## src/rtl/dbg_pkg.sv

```systemverilog
// Shared encodings for the CPU run-control sequencer: command opcodes,
// halt causes and the sequencer state enum.
package dbg_pkg;

  localparam logic [1:0] OP_HALT  = 2'd0;
  localparam logic [1:0] OP_STEP  = 2'd1;
  localparam logic [1:0] OP_RUN   = 2'd2;
  localparam logic [1:0] OP_RUN_N = 2'd3;

  localparam logic [1:0] CAUSE_RESET = 2'd0;
  localparam logic [1:0] CAUSE_CMD   = 2'd1;
  localparam logic [1:0] CAUSE_BREAK = 2'd2;
  localparam logic [1:0] CAUSE_COUNT = 2'd3;

  typedef enum logic [1:0] {
    ST_HALTED = 2'd0,
    ST_STEP   = 2'd1,
    ST_RUN    = 2'd2,
    ST_RUNN   = 2'd3
  } state_t;

endpackage

```

## src/rtl/dbg_bp_match.sv

```systemverilog
// Instruction-address breakpoint comparator with a one-shot skip so that
// resuming from a breakpoint does not immediately re-hit the same address.
module dbg_bp_match #(
  parameter int AW = 32
) (
  input  logic          clk,
  input  logic          reset,
  input  logic          bp_en,
  input  logic [AW-1:0] bp_addr,
  input  logic [AW-1:0] iaddr,
  input  logic          skip_set,
  input  logic          ce,
  output logic          bp_hit
);

  logic bp_skip;

  // skip_set only fires in HALTED (ce=0), so the two updates never collide.
  always_ff @(posedge clk) begin
    if (reset) begin
      bp_skip <= 1'b0;
    end else if (skip_set) begin
      bp_skip <= 1'b1;
    end else if (ce) begin
      bp_skip <= 1'b0;
    end
  end

  assign bp_hit = bp_en & (iaddr == bp_addr) & ~bp_skip;

endmodule

```

## src/rtl/cpu_debug_ctrl.sv

```systemverilog
// Run-control sequencer: gates the CPU clock enable under halt/step/run/run-N
// commands and breakpoints, and exports halt cause, cycle count and PC snapshot.
module cpu_debug_ctrl
  import dbg_pkg::*;
#(
  parameter int AW = 32,
  parameter int CW = 16,
  parameter int YW = 32
) (
  input  logic          clk,
  input  logic          reset,
  input  logic          cmd_valid,
  input  logic [1:0]    cmd_op,
  input  logic [CW-1:0] cmd_count,
  output logic          cmd_ready,
  input  logic          bp_en,
  input  logic [AW-1:0] bp_addr,
  input  logic [AW-1:0] iaddr,
  output logic          cpu_ce,
  output logic          halted,
  output logic [1:0]    halt_cause,
  output logic [YW-1:0] cycle_cnt,
  output logic [AW-1:0] snap_iaddr
);

  state_t        state, state_next;
  logic [1:0]    cause_next;
  logic [CW-1:0] remaining, rem_next;
  logic          skip_set;
  logic          bp_hit;
  logic          accept;

  dbg_bp_match #(.AW(AW)) u_bp (
    .clk      (clk),
    .reset    (reset),
    .bp_en    (bp_en),
    .bp_addr  (bp_addr),
    .iaddr    (iaddr),
    .skip_set (skip_set),
    .ce       (cpu_ce),
    .bp_hit   (bp_hit)
  );

  // Handshake: a command is taken on a clock edge where cmd_valid && cmd_ready;
  // cmd_ready only drops during the single STEP cycle.
  assign cmd_ready = (state != ST_STEP);
  assign accept    = cmd_valid & cmd_ready;
  assign halted    = (state == ST_HALTED);

  always_comb begin
    cpu_ce = 1'b0;
    if (!reset) begin
      case (state)
        ST_STEP: cpu_ce = 1'b1;
        ST_RUN,
        ST_RUNN: cpu_ce = ~bp_hit;
        default: cpu_ce = 1'b0;
      endcase
    end
  end

  always_comb begin
    state_next = state;
    cause_next = halt_cause;
    rem_next   = remaining;
    skip_set   = 1'b0;
    case (state)
      ST_HALTED: begin
        if (accept) begin
          case (cmd_op)
            OP_STEP: begin
              state_next = ST_STEP;
              skip_set   = (halt_cause == CAUSE_BREAK);
            end
            OP_RUN: begin
              state_next = ST_RUN;
              skip_set   = (halt_cause == CAUSE_BREAK);
            end
            OP_RUN_N: begin
              if (cmd_count != '0) begin
                state_next = ST_RUNN;
                rem_next   = cmd_count;
                skip_set   = (halt_cause == CAUSE_BREAK);
              end else begin
                cause_next = CAUSE_COUNT;
              end
            end
            default: cause_next = CAUSE_CMD;
          endcase
        end
      end
      ST_STEP: begin
        state_next = ST_HALTED;
        cause_next = CAUSE_CMD;
      end
      ST_RUN: begin
        if (bp_hit) begin
          state_next = ST_HALTED;
          cause_next = CAUSE_BREAK;
        end else if (accept && cmd_op == OP_HALT) begin
          state_next = ST_HALTED;
          cause_next = CAUSE_CMD;
        end
      end
      ST_RUNN: begin
        // bp_hit keeps cpu_ce low, which also suppresses the decrement.
        if (cpu_ce) rem_next = remaining - 1'b1;
        if (bp_hit) begin
          state_next = ST_HALTED;
          cause_next = CAUSE_BREAK;
        end else if (accept && cmd_op == OP_HALT) begin
          state_next = ST_HALTED;
          cause_next = CAUSE_CMD;
        end else if (remaining == CW'(1)) begin
          state_next = ST_HALTED;
          cause_next = CAUSE_COUNT;
        end
      end
      default: state_next = ST_HALTED;
    endcase
  end

  always_ff @(posedge clk) begin
    if (reset) begin
      state      <= ST_HALTED;
      halt_cause <= CAUSE_RESET;
      remaining  <= '0;
    end else begin
      state      <= state_next;
      halt_cause <= cause_next;
      remaining  <= rem_next;
    end
  end

  always_ff @(posedge clk) begin
    if (reset) begin
      cycle_cnt  <= '0;
      snap_iaddr <= '0;
    end else begin
      if (cpu_ce && cycle_cnt != '1) cycle_cnt <= cycle_cnt + 1'b1;
      if (state == ST_HALTED) snap_iaddr <= iaddr;
    end
  end

endmodule

```

## config.mk

```make
export PLATFORM = ihp-sg13g2
export DESIGN_NAME = cpu_debug_ctrl
export DESIGN_NICKNAME = d
export VERILOG_FILES = /design/src/rtl/dbg_pkg.sv /design/src/rtl/dbg_bp_match.sv /design/src/rtl/cpu_debug_ctrl.sv
export SDC_FILE = /design/constraint.sdc
export NUM_CORES = 1
export LEC_CHECK = 0
export BUFFER_PORTS_ARGS = -buffer_cell sg13g2_buf_2
export CAP_MARGIN = 30
export CORE_MARGIN = 20
export CORE_UTILIZATION = 36
export CTS_BUF_LIST = sg13g2_buf_2 sg13g2_buf_4 sg13g2_buf_8
export DETAILED_ROUTE_END_ITERATION = 7
export PLACE_DENSITY_LB_ADDON = 0.2
export SLEW_MARGIN = 20
export SYNTH_ARGS = -nofsm -noshare
export SYNTH_HDL_FRONTEND = slang
export SYNTH_SLANG_ARGS = --single-unit
```

## constraint.sdc

```tcl
create_clock -name clk -period 2.55 [get_ports clk]
set_clock_uncertainty 0.2 [all_clocks]
set_input_delay 0.1275 -clock clk [delete_from_list [all_inputs] [get_ports clk]]
set_output_delay 0.1275 -clock clk [all_outputs]
set_load 0.01 [all_outputs]
```

==> results of run 1 <==
-- routing by layer --
layer	global-route usage, %	wire, um	up-vias
Metal5	0	0	-
Metal4	0.08956	533	0
Metal3	12.64	10870	94
Metal2	19.43	12270	2329
Metal1	-	-	2656
-- cell type report --
type	instances	area share (%)
clock buffers	17	3.223
multi-input cells	447	36.36
tie cells	85	4.958
clock inverters	11	0.4813
repair buffers	246	20.46
flip-flops and latches	85	33.47
inverters	24	1.050
-- stage by stage --
stage	hold slack (ps)	instance area (um^2)
after floorplan	33.26	9805
after global placement	84.41	11120
after detailed placement	90.47	11120
after CTS	66.22	12440
after global routing	74.32	12440
final	81.87	12440
-- power breakdown --
part	internal (uW)	total [uW]	switching, uW
logic	181	387	205
clock network	499	868	369
registers	1870	1890	23.2
total	2550	3150	598
-- worst max-delay path, cell delays in order --
cell,delay [ps]
sg13g2_dlygate4sd3_1,360
sg13g2_buf_2,90
sg13g2_xor2_1,140
sg13g2_nor4_2,220
sg13g2_nand4_1,190
sg13g2_nor4_2,220
sg13g2_o21ai_1,150
sg13g2_buf_1,180
sg13g2_buf_1,190
sg13g2_a21o_1,140
sg13g2_o21ai_1,40
-- Yosys cell counts, types with 4 or more instances --
cell / n / share of area [%]
sg13g2_nor3_1: 20 / 2.0
sg13g2_nor4_2: 5 / 1.2
sg13g2_xnor2_1: 8 / 1.3
sg13g2_a21oi_1: 59 / 5.8
sg13g2_dfrbpq_1: 85 / 45
sg13g2_and4_1: 4 / 0.63
sg13g2_nand4_1: 16 / 1.9
sg13g2_o21ai_1: 29 / 2.9
sg13g2_nor2b_1: 11 / 1.1
sg13g2_and3_1: 4 / 0.55
sg13g2_buf_4: 6 / 0.95
sg13g2_nor2_1: 31 / 2.4
sg13g2_or3_1: 9 / 1.2
sg13g2_nand3_1: 14 / 1.4
sg13g2_nand2b_1: 25 / 2.5
sg13g2_nand2_1: 101 / 8.0
sg13g2_buf_1: 25 / 2.0
sg13g2_inv_1: 24 / 1.4
sg13g2_mux2_1: 16 / 3.2
sg13g2_nor4_1: 20 / 2.4
sg13g2_xor2_1: 30 / 4.7
sg13g2_a21o_1: 19 / 2.6
-- registers in the layout, indices dropped and copies added (netlist names) --
signal,cells
halt_cause,2
state,2
snap_iaddr,32
cycle_cnt,32
remaining,16
u_bp.bp_skip,1
-- kinds of logic after synthesis --
logic type      Yosys count
compound gates          116
other cells               1
flops                    85
simple gates            277
buf+inv                  59
mux                      16
xor+xnor                 38
-- worst max-delay path by stage --
stage | from | to | slack, ps | cells past startpoint
2_1_floorplan | cycle_cnt[10] | cycle_cnt[8] | 930 | 8
3_3_place_gp | iaddr[26] | remaining[5] | 580 | 10
3_5_place_dp | cycle_cnt[10] | cycle_cnt[8] | 480 | 8
4_1_cts | iaddr[26] | cpu_ce | 410 | 9
5_1_grt | iaddr[26] | remaining[5] | 270 | 11
6_report | iaddr[26] | remaining[7] | 390 | 11
==> reports/results.env, run 1 <==
RUN_STATUS='complete, but fails checks'
FAILED_CHECKS='max-fanout violations'
LAYOUTNONFILLERINSTCOUNT=915
CLOCK_PATH_BUFFERS=2
CRIT-REG2REG-LAUNCH='cycle_cnt[10]'
INSERTEDDIODECOUNT=0
WORST-PATH-MAX-FANOUT=8
FINISH.NET_COUNT=992
CTSRESIZECOUNT=0
FINAL_MIN_PERIOD_OVER_CLOCK_PERIOD_PCT=84.72
PATH_CLASS='primary input to flop'
FINAL_MAX_SLEW_VIOL_COUNT=0
FF2FF_SETUP_SLACK_PS=450
MIN-DELAY-PATH-CLASS='primary input to flop'
DP_SLACK_PS=479.6
SYNTH_CELL_TYPE_COUNT=39
GRT_SETUP_UNREPAIRED='false'
CLOCK_TREE.HTREE_LEVEL_COUNT=4
CLOCK_LATENCY_PS=240
FILLCELLCOUNT=1471
VIA_PER_INST=5.551
FANOUT_VIOLATIONS=1
START_KIND='primary input'
SETUP_FIX_BUFFERS_ADDED_AFTER_CLOCK_TREE_SYNTHESIS=0
REL_SLEW_SLACK_PCT=86.49
FLOORPLAN.INITIALDENSITY_PCT=37.23
FINALSETUPTNS_PS=0
HP-START='cmd_count[15]'
HOLD_VIOLATIONS=0
CORE_FOOTPRINT_UM2=24700
SYNTH-SEQ-CELLS=85
CTS_BUFFERS=17
FINAL.MIN_CLOCK_PERIOD_PS=2160
GRT_PASS1_WL_UM=35320
YOSYS_WARNINGS=1
WL_PER_CELL_UM=25.87
MAXCLOCKFREQUENCY_GHz=0.4629
MAIN_COMBINATIONAL_CELL_FAMILY_BY_AREA_AFTER_SYNTHESIS='simple AND/OR/NAND/NOR gates'
CTS_ROOT_BUF='sg13g2_buf_8'
POST_ROUTE_CELLS_DRIVE_ABOVE_1_SHARE_PCT=20.55
SYNTHSIMPLEGATEAREAFRAC_PCT=27.43
PLACED_CELLS=834
HIGHEST_COUNT_CELLS_IN_THE_LAYOUT_IGNORING_FILL_AND_TAPS='sg13g2_buf_2, sg13g2_nand2_1, sg13g2_dfrbpq_1, sg13g2_tiehi, sg13g2_a21oi_1'
SYNTH_XOR_XNOR_AREA_SHARE_PCT=5.998
DR_TOTAL_VIAS=5079
PLACEMENTROWS=41
PIN_COUNT_OF_THE_BIGGEST_NET_ENTERING_GLOBAL_ROUTING=17
MAX-VDD-IR-DROP_uV=12060
CTS.HOLD.BUFFERS_ADDED=53
POWER.DENSITY_CELL_AREA_nW_PER_UM2=253.2
CTS.SINKS=85
FINAL_COMMON_CELL='sg13g2_buf_2'
LOGIC_DEPTH_OF_THE_WORST_REGISTER_TO_REGISTER_PATH=8
PORT_BUFFERS=154
END_KIND='flop'
ENDPOINT_OF_THE_LOWEST_SLACK_REGISTER_TO_REGISTER_PATH='cycle_cnt[8]'
SYNTH_AREA_UM2=9195
SETUP_VIOL=0
YS_SEQ_AREA_SHARE_PCT=45.28
DRC=0
DIE_WIDTH_UM=199.8
DRV_CAP=0
POST_SYNTHESIS_MUX_AREA_SHARE_PCT=3.157
POST-LAYOUT-TOTAL-POWER_uW=3150
SYNTH-MAIN-FF-CELL='sg13g2_dfrbpq_1'
PLACE.GP.CONGESTION=0.5181
DETAIL_ROUTE.ITER0.VIOLATIONS=251
CTS.CLK_SLEW.WORST_PATHS_PS=30
WORST_MARGIN_SLEW_PS=338.8
IO_PINS=155
HPWL_UM=18480
ARRIVAL_PS=2060
POWER_LEAKAGE_uW=0.8273
GRT_OVERFLOW_TOTAL=0
ANT_NETS=0
LAYOUT.AREA.SEQ_UM2=4164
CLOCK_TREE_FROM_TRITONCTS='done'
HOLD_DEPTH=5
DIE_HEIGHT_UM=199.8
FINAL_CORE_UTIL_PCT=50.37
POSTSYNTHCELLCOUNT=592
GRT_ANTENNA_BEFORE_REPAIR=0
DIE_AREA_UM2=39930
FIRST_PASS_ITERS=4
GRT_USAGE_PCT=7.855
AREA_GROW_SYN2LAYOUT_PCT=35.30
GRT_PASS1_VIAS=5184
SYNTH-COMPOUND-AREA-SHARE_PCT=12.61
TIMING.FINAL.WS_SETUP_PS=389.5
MIN_DELAY_WORST_ENDPOINT='remaining[15]'
WL_FINAL_UM=23670
WORST-ENDPOINT-REQUIRED_PS=2450
NWELLTAPS=0
SYNTH.AVG_CELL_AREA_UM2=15.53
MULTI_INPUT_COMB_AREA_UM2=4523
(Power assumes the default switching activity.)
==> run 2, diff against run 1 <==
--- a/config.mk
+++ b/config.mk
@@ -5,6 +5,7 @@
 export SDC_FILE = /design/constraint.sdc
 export NUM_CORES = 1
 export LEC_CHECK = 0
+export ABC_AREA = 1
 export BUFFER_PORTS_ARGS = -buffer_cell sg13g2_buf_2
 export CAP_MARGIN = 30
 export CORE_MARGIN = 20
==> constraint.sdc (replaced) <==
create_clock -name clk -period 2.07 [get_ports clk]
set_clock_uncertainty 0.2 [all_clocks]
set_input_delay 0.1035 -clock clk [delete_from_list [all_inputs] [get_ports clk]]
set_output_delay 0.1035 -clock clk [all_outputs]
set_load 0.01 [all_outputs]
==> run 2 against run 1 <==
The flow finishes with violations (max-fanout violations, negative setup slack); power up 38%; final area is 9.1% higher; final cell count is 18% higher; sequential share of layout area shrank 2.7 points; largest cell class is now flip-flops and latches.
==> reports/results.env, run 2 <==
RUN_STATUS='complete, but fails checks'
FAILED_CHECKS='max-fanout violations, negative setup slack'
ENDPOINT_OF_THE_LOWEST_SLACK_REGISTER_TO_REGISTER_PATH='cycle_cnt[2]'
YS_SEQ_AREA_SHARE_PCT=47.37
SYNTH-SEQ-CELLS=85
MIN-DELAY-PATH-CLASS='flop to flop'
HIGHEST_COUNT_CELLS_IN_THE_LAYOUT_IGNORING_FILL_AND_TAPS='sg13g2_buf_2, sg13g2_buf_1, sg13g2_inv_1'
FF2FF_SETUP_SLACK_PS=-340
CLOCK_LATENCY_PS=240
WORST-PATH-MAX-FANOUT=2
DR_TOTAL_VIAS=5455
HP-START='cycle_cnt[29]'
SYNTH_AREA_LEADERS='sg13g2_dfrbpq_1, sg13g2_a21oi_1, sg13g2_o21ai_1'
FINAL.MIN_CLOCK_PERIOD_PS=2409
SYNTH-MAIN-FF-CELL='sg13g2_dfrbpq_1'
GRT_PASS1_WL_UM=35380
IO_PINS=155
GRT_PASS1_VIAS=5505
FIRST_PASS_ITERS=4
START_KIND='flop'
CRITICAL_PATH.TOP_DELAY_FAMILY='buffers and inverters'
CLOCK_TREE_FROM_TRITONCTS='done'
NWELLTAPS=0
PLACE.GP.CONGESTION=0.5858
AREA_GROW_SYN2LAYOUT_PCT=54.41
GRTUSAGEMETAL3_PCT=12.50
FINISH.NET_COUNT=1155
CRIT_BUF_INV=24
SYNTH_AREA_UM2=8791
WORST_HOLD_SLACK_PS=108.0
CRIT_PATH_TOP_DELAY_CELL='sg13g2_dfrbpq_2'
GLOBALROUTEMETAL4UTIL_PCT=0
SYNTHTOPCELLSBYCOUNT='sg13g2_inv_1, sg13g2_dfrbpq_1, sg13g2_a21oi_1'
WORST_MARGIN_SLEW_PS=218.0
POWER.DENSITY_CELL_AREA_nW_PER_UM2=321.3
HOLD_DEPTH=2
CLOCK_PATH_BUFFERS=2
MAXCLOCKFREQUENCY_GHz=0.4152
PORT_BUFFERS=154
CRIT_PATH_FREQUENT_CELL='sg13g2_buf_1'
POWER_LEAKAGE_uW=0.7031
PATH_CLASS='flop to flop'
WORST-ENDPOINT-REQUIRED_PS=1980
FANOUT_VIOLATIONS=1
SYNTH_TOP_AREA_SHARE_PCT=47.37
DETAILROUTE.WIRELENGTH.METAL4_UM=563
TIMING.FINAL.WS_SETUP_PS=-338.7
CTS.CLK_SLEW.WORST_PATHS_PS=30
MAX-VDD-IR-DROP_uV=4216
SETUP_VIOL=32
GRT_OVERFLOW_TOTAL=0
MIN_DELAY_WORST_ENDPOINT='cycle_cnt[29]'
YOSYS.CELL_COUNT.TOP_TYPE='sg13g2_inv_1'
LOGIC_DEPTH_OF_THE_WORST_REGISTER_TO_REGISTER_PATH=29
CTS_ROOT_BUF='sg13g2_buf_8'
DRV_CAP=0
WL_FINAL_UM=23520
REL_SLEW_SLACK_PCT=91.31
GRT_USAGE_PCT=8.091
FINAL_CORE_UTIL_PCT=57.55
HOLD_VIOLATIONS=0
CRIT-REG2REG-LAUNCH='cycle_cnt[1]'
FINAL_MIN_PERIOD_OVER_CLOCK_PERIOD_PCT=116.4
SYNTH.AVG_CELL_AREA_UM2=13.91
DIE_WIDTH_UM=196.3
YOSYS_WARNINGS=1
ARRIVAL_PS=2320
DIE_AREA_UM2=38520
END_KIND='flop'
GRT_ANTENNA_BEFORE_REPAIR=0
WL_PER_CELL_UM=21.82
METAL2_USAGE_PCT=20.81
POST-LAYOUT-TOTAL-POWER_uW=4362
DETAIL_ROUTE.ITER0.VIOLATIONS=260
POST_ROUTE_CELLS_DRIVE_ABOVE_1_SHARE_PCT=24.12
CORE_FOOTPRINT_UM2=23590
FLOORPLAN.INITIALDENSITY_PCT=37.27
FINAL_COMMON_CELL='sg13g2_buf_2'
GRT_SETUP_UNREPAIRED='true'
SYNTH_CELL_TYPE_COUNT=32
DRC=0
ANT_NETS=0
CP_PEAK_STAGE_DELAY_PS=190
PLACEMENTROWS=40
BIGGESTREGSBYFLOPS='cycle_cnt: 32 flops, snap_iaddr: 32 flops, remaining: 16 flops'
CTS_BUFFERS=17
VIA_PER_INST=5.060
CTS.SINKS=85
CLOCK_TREE.HTREE_LEVEL_COUNT=4
INSERTEDDIODECOUNT=0
POSTSYNTHCELLCOUNT=632
YOSYSTOPAREACELL='sg13g2_dfrbpq_1'
FINAL_MAX_SLEW_VIOL_COUNT=0
BUSIEST_LAYER='Metal2'
DIE_HEIGHT_UM=196.3
DETAILROUTE.WIRELENGTH.METAL3_UM=9885
PIN_COUNT_OF_THE_BIGGEST_NET_ENTERING_GLOBAL_ROUTING=17
HPWL_UM=18090
WL_METAL2_UM=13070
run 2: cell count changes after synthesis, moves of 16 or more:
cell,delta
sg13g2_inv_1,+71
sg13g2_o21ai_1,+38
sg13g2_nand2_1,-26
sg13g2_nor2_1,+25
sg13g2_xor2_1,-22
sg13g2_a21oi_1,+21
sg13g2_a21o_1,-16
sg13g2_mux2_1,-16
run 2: routing by layer:
layer,part of all wire [%],vias up
Metal1,-,2958
Metal2,56,2406
Metal3,42,91
Metal4,2.4,0
Metal5,0,-
run 2: metrics by stage:
step                      instances  worst slack, ps  instance area (um^2)  TNS [ps]
after floorplan                 716           -270.0                  9449     -6993
after CTS                      1069           -266.8                 13290     -7826
after global placement          950           -149.5                 11440     -4607
after global routing           1078           -555.0                 13570    -16770
final                          1078           -338.7                 13570     -9748
after detailed placement        950           -261.0                 11440     -7836
run 2: worst max path at each step:
stage	startpoint	endpoint	slack, ps	cells past startpoint
after global placement	cycle_cnt[1]	cycle_cnt[0]	-150	17
after global routing	cycle_cnt[1]	cycle_cnt[2]	-560	19
after floorplan	cycle_cnt[0]	cycle_cnt[15]	-270	16
after detailed placement	cycle_cnt[1]	cycle_cnt[0]	-260	17
after CTS	cycle_cnt[1]	cycle_cnt[3]	-270	19
final	cycle_cnt[1]	cycle_cnt[2]	-340	29
run 2: timing repair:
action	4_1_cts	5_1_grt
gates resized for setup	40	41
cloned	0	0
setup buffers	39	12
pin swaps	6	12
setup endpoints to repair	37	52
hold buffers	52	0
endpoints found under the hold margin	55	0
run 2: kinds of logic after synthesis:
logic type	after synthesis	share of synthesized area (%)
flip-flops	85	47.37
buffers and inverters	126	8.834
AND/OR/NAND/NOR	238	23.12
XOR/XNOR	20	3.302
other	1	0.08256
AO/OA/AOI/OAI	162	17.29
run 2: report_power, final:
part | switching [uW] | internal [uW]
logic | 433 | 385
registers | 62.0 | 2420
clock network | 446 | 614
run 2: area by class of cell:
type | count | area (um^2)
Timing Repair Buffer | 363 | 3721
Fill cell | 1364 | 10010
Tie cell | 85 | 616.9
Multi-Input combinational cell | 420 | 4064
Clock inverter | 11 | 59.88
Sequential cell | 85 | 4171
Clock buffer | 17 | 401.0
Inverter | 97 | 538.9
run 2: worst reg2reg max path, delay by kind of cell (launching register included):
kind	cells	stage delay, ps
buffers and inverters	24	1590
AND/OR/NAND/NOR	4	270
flip-flops	1	190
AO/OA/AOI/OAI	1	30
